<file path="src/rtl/mux_pkg.sv">
// Shared state type and channel-increment helper for the registered N-channel multiplexer.
package mux_pkg;

    typedef enum logic {S_DIRECT, S_SCAN} state_e;

    // Modulo increment; an out-of-range current value restarts at channel 0.
    function automatic int unsigned next_ch(input int unsigned cur, input int unsigned channels);
        return (cur + 32'd1 >= channels) ? 32'd0 : cur + 32'd1;
    endfunction

endpackage

</file>
<file path="src/rtl/rr_next.sv">
// Next-set-bit finder with wrap: returns the lowest enabled channel above cur,
// else the lowest enabled channel overall.
module rr_next
    import mux_pkg::*;
#(
    parameter int unsigned CHANNELS = 16,
    parameter int unsigned SEL_W    = $clog2(CHANNELS)
) (
    input  logic [CHANNELS-1:0] mask,
    input  logic [SEL_W-1:0]    cur,
    output logic [SEL_W-1:0]    nxt,
    output logic                found
);

    logic [SEL_W-1:0] lo;
    logic [SEL_W-1:0] hi;
    logic             hi_found;

    always_comb begin
        lo       = '0;
        hi       = '0;
        hi_found = 1'b0;
        // Descending scan so the last hit is the lowest qualifying index.
        for (int k = int'(CHANNELS) - 1; k >= 0; k--) begin
            if (mask[k]) begin
                lo = SEL_W'(k);
                if (k > int'(cur)) begin
                    hi       = SEL_W'(k);
                    hi_found = 1'b1;
                end
            end
        end
        nxt   = hi_found ? hi : lo;
        found = |mask;
    end

endmodule

</file>
<file path="src/rtl/mux_n_reg.sv">
// Registered N-channel multiplexer with valid/ready handshake and round-robin scan mode.
// Optional channel masking is enabled by defining MUX_N_REG_MASK_EN (adds the ch_mask port).
module mux_n_reg
    import mux_pkg::*;
#(
    parameter int unsigned WIDTH    = 16,
    parameter int unsigned CHANNELS = 16,
    parameter int unsigned SEL_W    = $clog2(CHANNELS)
) (
    input  logic                      clk,
    input  logic                      rst_n,
    input  logic [CHANNELS*WIDTH-1:0] in,
    input  logic [SEL_W-1:0]          sel,
    input  logic                      scan,
`ifdef MUX_N_REG_MASK_EN
    input  logic [CHANNELS-1:0]       ch_mask,
`endif
    input  logic                      in_valid,
    output logic                      in_ready,
    output logic [WIDTH-1:0]          out,
    output logic [SEL_W-1:0]          out_ch,
    output logic                      out_valid,
    input  logic                      out_ready,
    output logic                      out_err
);

    state_e           state_q, state_d;
    logic [SEL_W-1:0] cnt_q, cnt_d;
    logic [WIDTH-1:0] out_q, out_d;
    logic [SEL_W-1:0] out_ch_q, out_ch_d;
    logic             out_valid_q, out_valid_d;
    logic             out_err_q, out_err_d;

    logic             accept;
    logic             ch_ok;
    logic             lanes_ok;
    logic [SEL_W-1:0] ch;
    logic [SEL_W-1:0] ch_succ;
    logic [WIDTH-1:0] ch_data;

    assign ch = ((state_q == S_SCAN) && scan) ? cnt_q : sel;

`ifdef MUX_N_REG_MASK_EN
    logic mask_any;

    rr_next #(
        .CHANNELS(CHANNELS),
        .SEL_W   (SEL_W)
    ) u_rr_next (
        .mask (ch_mask),
        .cur  (ch),
        .nxt  (ch_succ),
        .found(mask_any)
    );

    // An empty mask stalls scan mode only; direct mode still completes with an error.
    assign lanes_ok = mask_any || (state_q != S_SCAN);
`else
    assign ch_succ  = SEL_W'(next_ch(32'(ch), CHANNELS));
    assign lanes_ok = 1'b1;
`endif

    always_comb begin
        ch_data = '0;
        ch_ok   = 1'b0;
        for (int k = 0; k < int'(CHANNELS); k++) begin
            if (ch == SEL_W'(k)) begin
                ch_data = in[k*WIDTH +: WIDTH];
`ifdef MUX_N_REG_MASK_EN
                ch_ok   = ch_mask[k];
`else
                ch_ok   = 1'b1;
`endif
            end
        end
    end

    assign in_ready = (!out_valid_q || out_ready) && lanes_ok;
    assign accept   = in_valid && in_ready;

    always_comb begin
        state_d     = state_q;
        cnt_d       = cnt_q;
        out_d       = out_q;
        out_ch_d    = out_ch_q;
        out_err_d   = out_err_q;
        out_valid_d = out_valid_q && !out_ready;
        if (accept) begin
            out_d       = ch_ok ? ch_data : '0;
            out_ch_d    = ch;
            out_err_d   = !ch_ok;
            out_valid_d = 1'b1;
            if (scan) begin
                state_d = S_SCAN;
                cnt_d   = ch_succ;
            end else begin
                state_d = S_DIRECT;
            end
        end
    end

    always_ff @(posedge clk or negedge rst_n) begin
        if (!rst_n) begin
            state_q     <= S_DIRECT;
            cnt_q       <= '0;
            out_q       <= '0;
            out_ch_q    <= '0;
            out_valid_q <= 1'b0;
            out_err_q   <= 1'b0;
        end else begin
            state_q     <= state_d;
            cnt_q       <= cnt_d;
            out_q       <= out_d;
            out_ch_q    <= out_ch_d;
            out_valid_q <= out_valid_d;
            out_err_q   <= out_err_d;
        end
    end

    assign out       = out_q;
    assign out_ch    = out_ch_q;
    assign out_valid = out_valid_q;
    assign out_err   = out_err_q;

endmodule

</file>
<file path="config.mk">
export PLATFORM = asap7
export DESIGN_NAME = mux_n_reg
export DESIGN_NICKNAME = d
export VERILOG_FILES = /design/src/rtl/mux_pkg.sv /design/src/rtl/rr_next.sv /design/src/rtl/mux_n_reg.sv
export SDC_FILE = /design/constraint.sdc
export NUM_CORES = 1
export LEC_CHECK = 0
export BUFFER_PORTS_ARGS = -buffer_cell BUFx4_ASAP7_75t_R
export CORE_MARGIN = 0.5
export CORE_UTILIZATION = 25
export CORNER = BC
export CTS_CLUSTER_SIZE = 40
export DETAILED_ROUTE_END_ITERATION = 7
export GPL_ROUTABILITY_DRIVEN = 0
export PLACE_DENSITY = 0.61
export SYNTH_ARGS = -nofsm -noshare
export SYNTH_HDL_FRONTEND = slang
export SYNTH_SLANG_ARGS = --single-unit
</file>
<file path="constraint.sdc">
# times in ps, capacitances in fF
create_clock -name clk -period 521 [get_ports clk]
set_input_delay 26.05 -clock clk [delete_from_list [all_inputs] [get_ports clk]]
set_output_delay 26.05 -clock clk [all_outputs]
set_load 5 [all_outputs]
</file>
==> results of run 1 <==
==> area by class of cell <==
| cell class | count | share of cell area, % |
|---|---|---|
| timing repair buffer | 288 | 34.73 |
| sequential | 26 | 11.66 |
| inverter | 40 | 2.139 |
| tap | 108 | 3.727 |
| clock buffer | 4 | 0.5694 |
| tie | 27 | 1.398 |
| multi-input combinational | 315 | 45.77 |
==> metrics by stage <==
stage	area, um2	instances
finish	84.51	808
global route	84.51	808
CTS	84.51	808
detailed placement	83.95	803
global placement	83.95	803
floorplan	55.27	454
==> per-layer routing <==
layer  global-route usage, %  wire length [um]  vias up
M7                         0                 0        -
M6                         0                 0        2
M5                     4.390               189        2
M4                     4.876               345      173
M3                     20.38              1006      676
M2                     26.30               876     3393
M1                         -                 -     2271
==> how the worst min path moves through the flow <==
stage | endpoint | slack, ps | cells past startpoint
6_report | out_valid | -0.1 | 2
5_1_grt | out_valid | 1 | 2
4_1_cts | out_valid | 2 | 2
3_5_place_dp | out_ch[0] | 35 | 1
3_3_place_gp | out_valid | 35 | 1
2_1_floorplan | cnt_q[0] | 9 | 0
==> power groups by stage <==
| stage | logic [W] | clock network (W) | registers [W] |
|---|---|---|---|
| 2_1_floorplan | 0.000203 | 0 | 0.000102 |
| 3_3_place_gp | 0.000316 | 0 | 0.000105 |
| 3_5_place_dp | 0.000318 | 0 | 0.000105 |
| 4_1_cts | 0.000319 | 0.0000468 | 0.000103 |
| 5_1_grt | 0.000330 | 0.0000484 | 0.000104 |
| 6_report | 0.000320 | 0.0000468 | 0.000103 |
==> cells by family (layout without fill, tap and decap cells) <==
group,count (synthesis),count (layout),synth area share (%)
AOI/OAI and AO/OA,250,250,59.96
buffers and inverters,86,332,10.25
other,2,27,0.1615
and+or+nand+nor,64,64,11.14
DFF,26,26,18.19
xor gates and xnor gates,1,1,0.2960
==> registers in the layout, indices dropped and copies added, names as in the netlist <==
register,count
cnt_q,4
out,16
out_ch,4
out_valid,1
state_q,1
==> cell usage after synthesis <==
library cell	count
BUFx2	35
NOR2x1	2
OR2x6	1
OR5x1	1
AND4x1	5
AO222x2	21
OR4x1	5
AND3x1	10
INVx1	38
AO21x1	38
AOI211x1	1
INVx4	1
OR3x1	10
OAI21x1	11
AND3x4	1
AO33x2	2
AO221x1	26
AO31x2	3
AOI21x1	8
AOI221x1	3
OA21x2	29
OA22x2	12
AND2x2	11
INVx2	1
AO211x2	2
TIEHIx1	1
OR2x2	6
AO22x1	45
OA31x2	6
AO32x1	25
OA211x2	8
NAND2x2	1
DFFASRHQNx1	26
NAND2x1	11
AOI22x1	10
BUFx6f	4
XNOR2x2	1
TIELOx1	1
BUFx3	7
==> timing repair <==
item / 4_1_cts / 5_1_grt
hold buffers: 1 / 0
hold endpoints to repair: 26 / 0
setup buffers: 0 / 0
==> out/summary.txt, run 1 <==
Power Internal: 0.0002865 W
Slowest cell on the critical path: NAND2x1
CTS sink count: 26
Sequential fraction of the synthesis area: 18.19%
Leakage: 48.63 nW
Number of global-route vias before repair: 6138
CTS root buf: BUFx4
Final hold slack: -0.1475 ps
Synth Register Bits: 26
First-pass GRT wire length: 3458 um
Area leader, netlist: DFFASRHQNx1
Final-stage net count: 966
Crit path kind: reg -> reg
Design Power: 0.0004697 W
Fillers: 1076
Power per cell area: 5558 nW/um2
Fin util: 39.61%
H-tree Lvls: 1
Family with the most delay on the worst path: compound AO/OA/AOI/OAI gates
Post-CTS Resized: 0
Fmax: 2720 MHz
Distinct cells, synth: 39
Final worst slack: 153.3 ps
CP bufs+invs: 1
Worst path depth: 7
Slew HR: 26.05%
Max Root-Sink Buffers: 2
Critical Path Max Stage Delay: 95 ps
Max Cap Viol: 0
Critical-path cell list: INVx2 -> AO211x2 -> NAND2x1 -> AO22x1 -> AO22x1 -> OA31x2 -> OA22x2
Commonest non-fill, non-tap cell in the layout: BUFx4
CP endpoint kind: flip-flop
Skew-Pair Late Insertion Delay: 42 ps
Total track usage: 11.35%
Status: finished with violations
Core area: 213.4 um2
Mean Syn Cell Area: 0.1263 um2
HPWL after detailed placement: 1929 um
Initial Util: 25.39%
Critical path arrival: 397 ps
Share of the synthesized area in the top cell type: 18.19%
Top Ports: 288
Final Hold Vio Count: 1
Total gr overflow: 0
Initial DRT Pass Iterations: 7
Most frequent cells in the layout: BUFx4 (289), AO22x1 (45), INVx1 (38), AO21x1 (38), OA21x2 (29)
Startpoint Class: flip-flop
PortBufs: 286
Die height: 15.72 um
Worst-path clk slew: 23 ps
Die area: 247.2 um2
Routed Antenna Nets: 0
Via count: 6517
Fin. max-slew vios: 0
RSZ-0062 raised after global routing: no
Area contributors post-synth: DFFASRHQNx1 (18%), AO22x1 (11%), AO221x1 (7.0%)
Synth Warn #: 1
Hold crit path type: in -> async
Sequential cell area: 9.856 um2
CTS tree: built
CP required: 550 ps
Final period util: 70.57%
Worst R2R Setup Slack: 153 ps
Share of cells above drive strength 1: 56.86%
Avg Vias per Cell: 8.066
Sw Pwr: 0.0001831 W
Mapped cell area: 54.18 um2
Period minus WS final: 367.7 ps
RR Startpoint: state_q
Worst-path fanout max: 47
Sum Neg Setup Slack: 0 ps
Total Wirelength: 2418 um
Setup violators final: 0
Most frequent CP cell: AO22x1
Place WS: 167.0 ps
Sequential power share: 22.0%
VDD IR max: 1.636 mV
Row count: 54
Synth Instances: 429
Worst Tran Pin Value: 236.7 ps
Critical Path End: out[9]
Largest net degree at the start of global routing: 54
Die Wd: 15.72 um
RR Endpoint: out[9]
Reg2Reg Depth: 7
Num CTS Buffers: 3
Layout Skew: 3.602 ps
Comb power frac: 68.1%
Drt drc: 0
Multi-input gate area: 38.68 um2
Clock share of power: 10.0%
Diode count: 0
Crit. Startpoint: state_q
Sw Ratio: 38.98%
DRT iter0 DRCs: 137
Violated checks: hold timing
Routed len/inst: 2.993 um
Synthesis-to-finish area growth: 55.98%
(Power assumes the default switching activity.)
==> run 2, diff against run 1 <==
Settings changed: PLACE_DENSITY 0.61 to 0.63.
Clock period 521 ps to 320 ps, I/O delays scaled along.
==> out/summary.txt, run 2 (same netlist as run 1, synthesis figures left out) <==
Status: completed
CTS sink count: 26
Family with the most delay on the worst path: compound AO/OA/AOI/OAI gates
Setup violators final: 0
Post-CTS setup repair buffer count: 0
CTS root buf: BUFx4
Post-CTS Resized: 0
Hold path start: out_ready
WL M2: 858 um
M4 routed WL: 341 um
M3 routed WL: 1033 um
Period minus WS final: 277.3 ps
Hold crit path type: in -> reg
Die area: 247.2 um2
Top Ports: 288
Sum Neg Setup Slack: 0 ps
Sw Ratio: 39.81%
Post-CTS Hold Fix Bufs: 5
Routed len/inst: 2.952 um
Critical path arrival: 306 ps
Fin. max-slew vios: 0
H-tree Lvls: 1
Worst-path clk slew: 23 ps
Fmax: 3607 MHz
Initial Util: 25.39%
Most frequent cells in the layout: BUFx4 (289), AO22x1 (45), INVx1 (38), AO21x1 (38), OA21x2 (29)
Row count: 54
Commonest non-fill, non-tap cell in the layout: BUFx4
Sequential power share: 21.7%
Crit path kind: reg -> reg
Number of global-route vias before repair: 6158
Worst Tran Pin Value: 149.7 ps
Avg Vias per Cell: 8.021
Via count: 6577
Largest register FFs: 16
RR Startpoint: state_q
Comb power frac: 69.5%
VDD IR max: 2.787 mV
DRT iter0 DRCs: 160
Layout Skew: 2.552 ps
Total track usage: 11.47%
RR Endpoint: out[7]
Place WS: 52.55 ps
Critical Path Max Stage Delay: 48 ps
Total gr overflow: 0
First-pass GRT wire length: 3463 um
Worst R2R Setup Slack: 43 ps
Final worst slack: 42.72 ps
Final-stage net count: 978
Max Cap Viol: 0
Reg2Reg Depth: 8
Die Wd: 15.72 um
Power per cell area: 8893 nW/um2
Slew HR: 53.21%
HPWL after detailed placement: 1980 um
Drt drc: 0
Synthesis-to-finish area growth: 57.72%
Num CTS Buffers: 3
Diode count: 0
RSZ-0062 raised after global routing: no
Final period util: 86.65%
CP required: 349 ps
CTS tree: built
Total Wirelength: 2421 um
CP endpoint kind: flip-flop
Startpoint Class: flip-flop
Core area: 213.4 um2
Hold path depth: 3
Worst-path fanout max: 43
Final Hold Vio Count: 0
Slowest cell on the critical path: DFFASRHQNx1
PortBufs: 286
Leakage: 49.35 nW
Clock share of power: 8.8%
CP bufs+invs: 2
Routed Antenna Nets: 0
Max Used Layer: M5
Initial DRT Pass Iterations: 4
Sw Pwr: 0.0003025 W
Hold Path End: out_valid
Die height: 15.72 um
Skew-Pair Late Insertion Delay: 42 ps
Critical-path cell list: BUFx3 -> OR4x1 -> NAND2x1 -> BUFx6f -> AO22x1 -> AOI221x1 -> AO221x1 -> AOI22x1
Largest net degree at the start of global routing: 54
Power Internal: 0.0004573 W
Fillers: 1082
Share of cells above drive strength 1: 57.58%
Max Root-Sink Buffers: 2
-- run 2: worst max path at each step --
stage | from | endpoint | slack [ps] | depth (start not counted)
floorplan | state_q | out[12] | 72 | 9
global placement | state_q | out[7] | 54 | 8
detailed placement | state_q | out[7] | 53 | 8
CTS | state_q | out[7] | 49 | 8
global route | state_q | out[7] | 35 | 8
finish | state_q | out[7] | 43 | 8
-- run 2: cell type report --
| type | instances | area (um2) | share of cell area (%) |
|---|---|---|---|
| Tap cell | 108 | 3.149 | 3.685 |
| Clock inverter | 1 | 0.07290 | 0.08531 |
| Inverter | 40 | 1.808 | 2.116 |
| Timing Repair Buffer | 300 | 30.40 | 35.57 |
| Multi-Input combinational cell | 315 | 38.68 | 45.27 |
| Clock buffer | 3 | 0.3062 | 0.3583 |
| Sequential cell | 26 | 9.856 | 11.53 |
| Tie cell | 27 | 1.181 | 1.382 |
-- run 2: metal layers --
layer / GRT usage, % / up-vias
M7: 0 / -
M6: 0 / 0
M5: 4.407 / 0
M4: 4.860 / 184
M3: 21.22 / 696
M2: 25.92 / 3402
M1: - / 2295
-- run 2: metrics by stage --
step                area [um2]  power (W)  cells  hold WS, ps  util (%)
detailed placement       84.71  0.0006930    811        26.42     39.70
floorplan                55.27  0.0004974    454      -0.9035         -
CTS                      85.45  0.0007594    820       0.9511     40.05
finish                   85.45  0.0007599    820       0.9729     40.05
global route             85.45  0.0007839    820        2.061     40.05
global placement         84.71  0.0006894    811        26.99     39.70
-- run 2: power by group through the flow --
stage               combinational (W)  sequential (W)   clock, W
floorplan                    0.000331        0.000167          0
global placement             0.000521        0.000168          0
detailed placement           0.000524        0.000169          0
CTS                          0.000527        0.000165  0.0000677
global route                 0.000546        0.000167  0.0000717
finish                       0.000528        0.000165  0.0000666
-- run 2: tightest hold or removal path, delay by kind of cell --
| kind | cells | cell delay (ps) |
|---|---|---|
| buf+inv | 1 | 14 |
| simple gates | 2 | 26 |
==> run 3, diff against run 2 <==
Settings changed: CORE_UTILIZATION 25 to 40, PLACE_DENSITY 0.63 to 0.87.
==> out/summary.txt, run 3 (same netlist as run 1, synthesis figures left out) <==
Core area: 131.0 um2
Number of global-route vias before repair: 6387
Sequential cell area: 9.856 um2
Drt drc: 0
Commonest non-fill, non-tap cell in the layout: BUFx4
Max Root-Sink Buffers: 2
Critical Path End: out[9]
CTS root buf: BUFx4
Crit. Startpoint: state_q
Status: completed
Final Hold Vio Count: 0
Initial Util: 41.34%
CTS tree: built
Largest register FFs: 16
HPWL after detailed placement: 1771 um
Routed len/inst: 2.744 um
Period minus WS final: 288.4 ps
VDD IR max: 2.409 mV
Most frequent cells in the layout: BUFx4 (289), AO22x1 (45), INVx1 (38), AO21x1 (38), OA21x2 (29)
Multi-input gate area: 38.68 um2
CP required: 349 ps
Initial DRT Pass Iterations: 4
Startpoint Class: flip-flop
Die area: 159.7 um2
Fin util: 64.55%
Die height: 12.64 um
RSZ-0062 raised after global routing: no
Max Cap Viol: 0
Worst-path clk slew: 21 ps
PortBufs: 286
CTS sink count: 26
Synthesis-to-finish area growth: 56.14%
Setup violators final: 0
Leakage: 49.23 nW
Critical path arrival: 317 ps
RR Endpoint: out[9]
Crit path kind: reg -> reg
Final hold slack: 1.073 ps
CP endpoint kind: flip-flop
Post-CTS Resized: 0
Fin. max-slew vios: 0
Total track usage: 16.03%
Worst Tran Pin Value: 100.7 ps
Total Wirelength: 2179 um
Row count: 42
Hold crit path type: in -> reg
Total gr overflow: 0
RR Startpoint: state_q
Sum Neg Setup Slack: 0 ps
Worst-path fanout max: 14
Final worst slack: 31.64 ps
Slew HR: 68.54%
Via count: 6609
Post-CTS setup repair buffer count: 0
Place WS: 40.68 ps
Top Ports: 288
Share of cells above drive strength 1: 57.46%
Largest net degree at the start of global routing: 54
Skew-Pair Late Insertion Delay: 41 ps
H-tree Lvls: 1
Avg Vias per Cell: 8.324
Fmax: 3468 MHz
Routed Antenna Nets: 0
Worst R2R Setup Slack: 32 ps
Final period util: 90.11%
Final-stage net count: 977
Power per cell area: 8874 nW/um2
DRT iter0 DRCs: 179
Layout Skew: 2.156 ps
First-pass GRT wire length: 3230 um
Die Wd: 12.64 um
Diode count: 0
Num CTS Buffers: 3
Fillers: 674
Reg2Reg Depth: 8
[run 3: how the worst min path moves through the flow]
stage	slack, ps	endpoint	cells past startpoint	from
after floorplan	-0.9	cnt_q[0]	0	rst_n
after global placement	25	out_valid	1	rst_n
after detailed placement	25	out_valid	1	rst_n
after CTS	0.6	out_valid	3	out_ready
after global routing	1	out_valid	3	out_ready
final	1	out_valid	3	out_ready
[run 3: repair_timing]
action / 4_1_cts / 5_1_grt
hold buffers: 5 / 0
hold endpoints to repair: 29 / 0
endpoints found under the setup margin: 0 / 0
[run 3: area by class of cell]
cell class                      count  area share (%)
Timing Repair Buffer              299           35.83
Multi-Input combinational cell    315           45.73
Clock buffer                        3          0.3619
Tap cell                           84           2.896
Inverter                           40           2.137
Sequential cell                    26           11.65
Tie cell                           27           1.396
[run 3: power by group]
part,internal (W),leakage [nW],switching (W),total [W]
sequential,0.000149,3.13,0.0000171,0.000166
clock,0.0000229,0.228,0.0000386,0.0000615
combinational,0.000283,45.9,0.000240,0.000524
total,0.000455,49.2,0.000296,0.000751
[run 3: per-stage QoR]
step	power, W	cells	area, um2
2_1_floorplan	0.0004974	454	55.27
3_3_place_gp	0.0006799	786	83.92
3_5_place_dp	0.0006864	786	83.92
4_1_cts	0.0007460	794	84.59
5_1_grt	0.0007686	794	84.59
6_report	0.0007507	794	84.59
[run 3: metal layers]
metal	part of all wire [%]	global-route usage (%)	routed length, um
M7	0	0	0
M6	0	0	0
M5	7.0	6.499	152
M4	17	6.559	370
M3	45	30.15	970
M2	31	35.33	685
[run 3: worst max-delay path, cell delays in order (launching register included)]
cell	delay [ps]
DFFASRHQNx1	49
BUFx3	25
OR4x1	43
NAND2x1	49
BUFx3	30
AO22x1	20
AO22x1	18
OA31x2	20
OA22x2	16
